===== config.mk =====
export PLATFORM = ihp-sg13g2
export DESIGN_NAME = extender_pipe
export DESIGN_NICKNAME = d
export VERILOG_FILES = /design/src/rtl/extender_pipe.sv
export SDC_FILE = /design/constraint.sdc
export NUM_CORES = 1
export LEC_CHECK = 0
export BUFFER_PORTS_ARGS = -buffer_cell sg13g2_buf_2
export CORE_ASPECT_RATIO = 1.75
export CORE_UTILIZATION = 60
export CTS_BUF_LIST = sg13g2_buf_4 sg13g2_buf_8
export DETAILED_ROUTE_END_ITERATION = 10
export PLACE_DENSITY = 0.84
export SETUP_SLACK_MARGIN = 0.02
export SLEW_MARGIN = 20
export SYNTH_ARGS = -nofsm -noshare
export SYNTH_HDL_FRONTEND = slang
export SYNTH_SLANG_ARGS = --single-unit

===== constraint.sdc =====
create_clock -name clock -period 1.15 [get_ports clock]
set_input_delay 0.23 -clock clock [delete_from_list [all_inputs] [get_ports clock]]
set_output_delay 0.23 -clock clock [all_outputs]
set_load 0.05 [all_outputs]

===== src/rtl/extender_pipe.sv =====
// Immediate extender with a 2-entry skid buffer on the result path.
// Results are computed on acceptance and stored; the head entry drives Out/Err directly.
module extender_pipe #(
   parameter int unsigned IN_WIDTH  = 16,
   parameter int unsigned OUT_WIDTH = 32
) (
   input  logic                 clock,
   input  logic                 reset,
   input  logic                 InValid,
   output logic                 InReady,
   input  logic [2:0]           Mode,
   input  logic [IN_WIDTH-1:0]  In,
   output logic                 OutValid,
   input  logic                 OutReady,
   output logic [OUT_WIDTH-1:0] Out,
   output logic                 Err
);

   localparam int unsigned PadWidth = OUT_WIDTH - IN_WIDTH;

   typedef enum logic [1:0] {
      EMPTY = 2'd0,
      ONE   = 2'd1,
      TWO   = 2'd2
   } state_t;

   state_t               state;
   logic [OUT_WIDTH-1:0] tailData;
   logic                 tailErr;
   logic [OUT_WIDTH-1:0] extData;
   logic                 extErr;
   logic [OUT_WIDTH-1:0] signExt;
   logic                 push;
   logic                 pop;

   assign push = InValid & InReady;
   assign pop  = OutValid & OutReady;

   // Extension of the currently offered immediate.
   always_comb begin
      signExt = OUT_WIDTH'($signed(In));
      extData = '0;
      extErr  = 1'b0;
      case (Mode)
         3'd0:    extData = OUT_WIDTH'(In);
         3'd1:    extData = signExt;
         3'd2:    extData = {In, {PadWidth{1'b0}}};
         3'd3:    extData = signExt << 2;
         3'd4:    extData = OUT_WIDTH'($signed(In[7:0]));
         3'd5:    extData = OUT_WIDTH'(In[7:0]);
         default: extErr  = 1'b1;
      endcase
   end

   // Head entry lives in Out/Err; the tail only fills while the head is stalled.
   always_ff @(posedge clock) begin
      if (reset) begin
         state    <= EMPTY;
         InReady  <= 1'b1;
         OutValid <= 1'b0;
         Out      <= '0;
         Err      <= 1'b0;
         tailData <= '0;
         tailErr  <= 1'b0;
      end else begin
         case (state)
            EMPTY: begin
               if (push) begin
                  Out      <= extData;
                  Err      <= extErr;
                  OutValid <= 1'b1;
                  state    <= ONE;
               end
            end
            ONE: begin
               if (push && pop) begin
                  Out <= extData;
                  Err <= extErr;
               end else if (push) begin
                  tailData <= extData;
                  tailErr  <= extErr;
                  InReady  <= 1'b0;
                  state    <= TWO;
               end else if (pop) begin
                  OutValid <= 1'b0;
                  state    <= EMPTY;
               end
            end
            TWO: begin
               if (pop) begin
                  Out     <= tailData;
                  Err     <= tailErr;
                  InReady <= 1'b1;
                  state   <= ONE;
               end
            end
            default: begin
               state    <= EMPTY;
               InReady  <= 1'b1;
               OutValid <= 1'b0;
            end
         endcase
      end
   end

endmodule


==> impl_metrics.json, run 1 <==
{
  "outcome": "complete, but fails checks",
  "violations": "max-fanout violations, negative setup slack",
  "syn_to_final_growth_pct": 34.4,
  "power_mw": 7.34,
  "hold_end": "state[0]$_SDFFE_PP0P_",
  "powerDensity_nw_per_um2": 699,
  "fin_util_pct": 82.9,
  "mostFrequentLayoutCells": "buf_2, tiehi, dfrbpq_1",
  "crit_top_cell": "buf_8",
  "viasPerCell": 6.52,
  "slew_headroom_pct": 89.0,
  "cts_buffers": 17,
  "netlist_area_sq_um": 7810,
  "drive_above_1_share_pct": 28.4,
  "peakVddDrop_mv": 7.27,
  "highest_layer": "Metal5",
  "fp.dieH_um": 186,
  "clk_path_buf_depth": 2,
  "design.portCount": 58,
  "ys_types": 27,
  "overflow": 0,
  "finalHoldViolCount": 0,
  "clkSlewWorstSetupHoldPaths_ns": 0.03,
  "worst_setup_path_start_kind": "flop",
  "die_w_um": 121,
  "grt_start_max_net_pins": 17,
  "dr.pass1.iters": 4,
  "arrival_ns": 1.34,
  "max_freq_mhz": 812,
  "place_hpwl_mm": 13.6,
  "clock_skew_ns": 0.00368,
  "path_class": "flop to flop",
  "r2r_end": "Out[1]$_SDFFE_PP0P_",
  "cp_data_required_time_ns": 1.26,
  "place_inst": 667,
  "yosysWarnings": 1,
  "route.metal4.wl_mm": 2.59,
  "hp-class": "input port to flop",
  "crit_fanout": 8,
  "final-max-slew-violation-count": 0,
  "rsz0062_at_grt": "true",
  "wl_metal3_mm": 6.84,
  "antennaDiodeCount": 0,
  "post_synth_main_area_contributors": "dfrbpq_1, o21ai_1, nor3_1",
  "leakage_nw": 236,
  "drv_fanout": 1,
  "final.setup.tns_ns": -1.84,
  "ctsRootBufferMaster": "buf_8",
  "fin_nets": 729,
  "worst_pin_slew_ns": 0.277,
  "layout_commonest_cell": "buf_2",
  "period_minus_slack_ns": 1.23,
  "critPathSlowestCell": "dfrbpq_2",
  "antenna_found_initial": 0,
  "port_buffers": 57,
  "period_share_pct": 107,
  "place_area_sq_um": 9200,
  "design_area_sq_um": 10500,
  "grt_pass1_wl_mm": 28.4,
  "reg2reg_depth": 8,
  "core.rowCount": 39,
  "place.gp.congestion": 0.498,
  "clock_latency_ns": 0.23,
  "synth_top_cell_by_area": "dfrbpq_1",
  "core_area_sq_um": 12700,
  "cts_tree": "done",
  "vias": 4685,
  "synth_seq_cells": 70,
  "drtIter0Drc": 491,
  "crit_chain": "nand3b_1, buf_1, or2_1, buf_2, buf_8, buf_8, a221oi_1, nor3_1",
  "synth_area_per_cell_sq_um": 15.8,
  "setup_viol": 56,
  "drc": 0,
  "ant_nets": 0,
  "fin_ws_ns": -0.0811,
  "die_area_sq_um": 22500,
  "track_usage_pct": 11.2,
  "start_util_pct": 61.7,
  "maxCapViolCount": 0,
  "ff2ff_setup_slack_ns": -0.08,
  "min_from": "reset",
  "first_global_vias": 4377,
  "wl_metal2_mm": 9.92,
  "wl_per_cell_um": 27.0,
  "h-tree-depth": 4,
  "finalNonFillerCells": 719,
  "routed_wl_mm": 19.4,
  "worst_hold_path.num_cells": 2,
  "cp-end-kind": "flop",
  "reg2reg_from": "state[1]$_SDFFE_PP0P_",
  "slowest_delay_ns": 0.19,
  "seq_area_frac_synth_pct": 43.9,
  "cts.sink_count": 70,
  "synth_cells": 494,
  "yosys.area.top_type_share_pct": 43.9,
  "tap_cells": 0
}
## stage by stage
stage	hold WS [ns]	setup slack [ns]
floorplan	0.278	0.0583
global route	0.152	-0.179
CTS	0.159	-0.0342
detailed placement	0.282	-0.125
global placement	0.280	-0.0555
finish	0.166	-0.0811
## per-layer routing
layer | up-vias | global-route usage [%]
Metal5 | - | 0
Metal4 | 7 | 0.939
Metal3 | 357 | 14.1
Metal2 | 2105 | 31.9
Metal1 | 2216 | -
## kinds of logic after synthesis
| group | share of synthesized area (%) |
|---|---|
| other cells | 0.0929 |
| compound gates | 19.8 |
| mux | 0.232 |
| flops | 43.9 |
| buf+inv | 11.5 |
| simple gates | 24.5 |
## synthesized netlist by cell type (all sizes together)
master,count
a21o,24
a21oi,36
a221oi,23
a22oi,2
and2,7
and3,2
buf,61
dfrbpq,70
inv,17
mux2,1
nand2,10
nand2b,18
nand3,12
nand3b,4
nand4,31
nor2,27
nor2b,9
nor3,74
o21ai,62
or2,2
or3,1
tiehi,1
## how the worst max path moves through the flow
stage | start | endpoint | slack [ns] | depth (start not counted)
6_report | state[1]$_SDFFE_PP0P_ | Out[1]$_SDFFE_PP0P_ | -0.08 | 8
5_1_grt | state[1]$_SDFFE_PP0P_ | tailData[15]$_SDFFE_PP0P_ | -0.18 | 8
4_1_cts | state[1]$_SDFFE_PP0P_ | tailData[21]$_SDFFE_PP0P_ | -0.03 | 6
3_5_place_dp | InValid | tailData[27]$_SDFFE_PP0P_ | -0.12 | 7
3_3_place_gp | InValid | tailData[17]$_SDFFE_PP0P_ | -0.06 | 7
2_1_floorplan | InReady$_SDFFE_PP1P_ | Out[3]$_SDFFE_PP0P_ | 0.06 | 7
## sequential cells by signal, indices dropped and copies added (netlist names)
register	flops
Err	1
tailErr	1
InReady	1
tailData	32
Out	32
state	2
OutValid	1
## cell type report
class | count | area, sq um
multi-input combinational | 345 | 3680
sequential | 70 | 3430
timing repair buffer | 185 | 2290
fill | 425 | 2170
tie | 70 | 508
clock buffer | 17 | 401
inverter | 17 | 96.2
clock inverter | 15 | 81.6
## repair_timing
item                       CTS  global route
hold buffers                 0             0
pin swaps                    5            44
gates resized for setup     24            73
setup endpoints to repair   46            64
setup buffers                3            18
## worst max-delay path, delay by kind of cell (launching register included)
kind / cells / cell delay, ns
AND/OR/NAND/NOR: 3 / 0.40
buffers and inverters: 4 / 0.37
flip-flops: 1 / 0.19
AO/OA/AOI/OAI: 1 / 0.15
## power breakdown
group / internal, mW / switching, mW
sequential: 3.64 / 0.102
clock: 1.11 / 0.732
combinational: 0.781 / 0.973
total: 5.53 / 1.81
No activity file was read; power rests on OpenSTA's default activity.
==> run 2, diff against run 1 <==
RECOVER_POWER = 25   (was not set)
==> run 2 against run 1 <==
  * The flow still finishes with violations (max-fanout violations, negative setup slack)
  * Die area unchanged
  * Utilization down 0.14 points
  * Power fell by 0.18%
  * First-iteration DRC count rose by 1.8%
  * Non-clock buffer count did not move
  * Sequential share of layout area is 0.057 points higher
  * Clock skew hardly changed
  * Combinational power is essentially flat
  * Via count decreased by 0.38%
  * Sequential cell count stayed put
  * Critical endpoint is now Out[9]$_SDFFE_PP0P_
==> impl_metrics.json, run 2 (synthesized netlist as in run 1, its figures left out) <==
{
  "outcome": "complete, but fails checks",
  "violations": "max-fanout violations, negative setup slack",
  "drive_above_1_share_pct": 27.0,
  "ant_nets": 0,
  "wl_per_cell_um": 26.9,
  "track_usage_pct": 11.2,
  "fin_nets": 729,
  "top_regs": "Out x32, tailData x32, state x2",
  "vias": 4667,
  "peakVddDrop_mv": 7.29,
  "drv_fanout": 1,
  "reg2reg_depth": 7,
  "fp.dieH_um": 186,
  "grt_start_max_net_pins": 17,
  "rsz0062_at_grt": "true",
  "mostFrequentLayoutCells": "buf_2, tiehi, buf_1",
  "multi_input_area_sq_um": 3680,
  "clock_latency_ns": 0.23,
  "cts_tree": "done",
  "ctsRootBufferMaster": "buf_8",
  "grt_pass1_wl_mm": 28.4,
  "leakage_nw": 235,
  "net-switching-power_mw": 1.80,
  "switching_share_pct": 24.6,
  "drc": 0,
  "p_clk_share_pct": 25.2,
  "setup_viol": 57,
  "nFillCells": 430,
  "hp-class": "input port to flop",
  "design.portCount": 58,
  "worst_setup_path_start_kind": "flop",
  "place_hpwl_mm": 13.6,
  "core.rowCount": 39,
  "port_buffers": 57,
  "arrival_ns": 1.35,
  "h-tree-depth": 4,
  "final.setup.tns_ns": -2.30,
  "wl_metal2_mm": 9.87,
  "slew_headroom_pct": 88.6,
  "overflow": 0,
  "layout_commonest_cell": "buf_2",
  "routed_wl_mm": 19.3,
  "viasPerCell": 6.49,
  "hold_buffers": 0,
  "place.gp.congestion": 0.498,
  "path_class": "flop to flop",
  "max_freq_mhz": 805,
  "route.metal4.wl_mm": 2.63,
  "finalHoldViolCount": 0,
  "final-max-slew-violation-count": 0,
  "clk_path_buf_depth": 2,
  "seq_power_share_pct": 51.0,
  "regArea_sq_um": 3430,
  "maxCapViolCount": 0,
  "die_area_sq_um": 22500,
  "die_w_um": 121,
  "start_util_pct": 61.7,
  "powerDensity_nw_per_um2": 699,
  "comb_power_share_pct": 23.8,
  "antennaDiodeCount": 0,
  "period_minus_slack_ns": 1.24,
  "core_area_sq_um": 12700,
  "period_share_pct": 108,
  "cp_data_required_time_ns": 1.26,
  "clock_skew_ns": 0.00379,
  "first_global_vias": 4377,
  "tap_cells": 0,
  "p_int_mw": 5.52,
  "antenna_found_initial": 0,
  "drtIter0Drc": 500,
  "crit_fanout": 8,
  "hold-worst-slack_ns": 0.167,
  "cts.sink_count": 70,
  "syn_to_final_growth_pct": 34.1,
  "clkSlewWorstSetupHoldPaths_ns": 0.03,
  "worst_pin_slew_ns": 0.286,
  "wl_metal3_mm": 6.80,
  "fin_ws_ns": -0.0929,
  "cp-end-kind": "flop",
  "cts_buffers": 17,
  "dr.pass1.iters": 5,
  "worst_hold_path.num_cells": 2
}
[run 2: worst max-delay path: stages, from the launching register on]
cell	delay, ns
dfrbpq_2	0.19
nand3b_1	0.18
buf_1	0.11
or2_1	0.15
buf_2	0.10
buf_8	0.08
a221oi_1	0.18
nand2b_1	0.11
[run 2: timing repair]
item / in CTS / in global routing
gates resized for setup: 24 / 73
setup endpoints to repair: 46 / 64
setup buffers: 3 / 18
endpoints found under the hold margin: 0 / 0
pin swaps: 5 / 44
[run 2: worst paths after layout]
path                           endpoint                   from  slack [ns]
setup / recovery    Out[9]$_SDFFE_PP0P_  state[1]$_SDFFE_PP0P_       -0.09
setup reg to reg    Out[9]$_SDFFE_PP0P_  state[1]$_SDFFE_PP0P_       -0.09
hold / removal    state[0]$_SDFFE_PP0P_                  reset        0.17
hold reg to reg    Out[21]$_SDFFE_PP0P_   Out[21]$_SDFFE_PP0P_        0.28
[run 2: cell type report]
class / instances / share of cell area, %
timing repair buffer: 185 / 21.7
inverter: 17 / 0.918
tie: 70 / 4.85
multi-input combinational: 345 / 35.2
clock buffer: 17 / 3.83
clock inverter: 15 / 0.779
sequential: 70 / 32.8
[run 2: stage by stage]
| stage | power (mW) | area, sq um | worst slack, ns | instances | utilization (%) |
|---|---|---|---|---|---|
| 6_report | 7.33 | 10500 | -0.0929 | 719 | 82.7 |
| 2_1_floorplan | 4.73 | 8320 | 0.0583 | 563 | - |
| 3_5_place_dp | 5.16 | 9200 | -0.125 | 667 | 72.7 |
| 5_1_grt | 7.58 | 10500 | -0.179 | 719 | 82.7 |
| 4_1_cts | 7.07 | 9880 | -0.0342 | 702 | 78.0 |
| 3_3_place_gp | 5.10 | 9200 | -0.0555 | 667 | 72.7 |
[run 2: power by group through the flow]
stage               clock network, mW  logic [mW]  registers [mW]
finish                           1.84        1.74            3.74
global route                     1.96        1.86            3.76
floorplan                           0       0.771            3.96
CTS                              1.86        1.48            3.73
global placement                    0        1.35            3.75
detailed placement                  0        1.40            3.76
[run 2: metal layers]
metal / global-route usage [%] / up-vias / part of all wire, %
Metal2: 31.9 / 2084 / 51
Metal4: 0.939 / 3 / 14
Metal5: 0 / - / 0.072
Metal3: 14.1 / 365 / 35
Metal1: - / 2215 / -
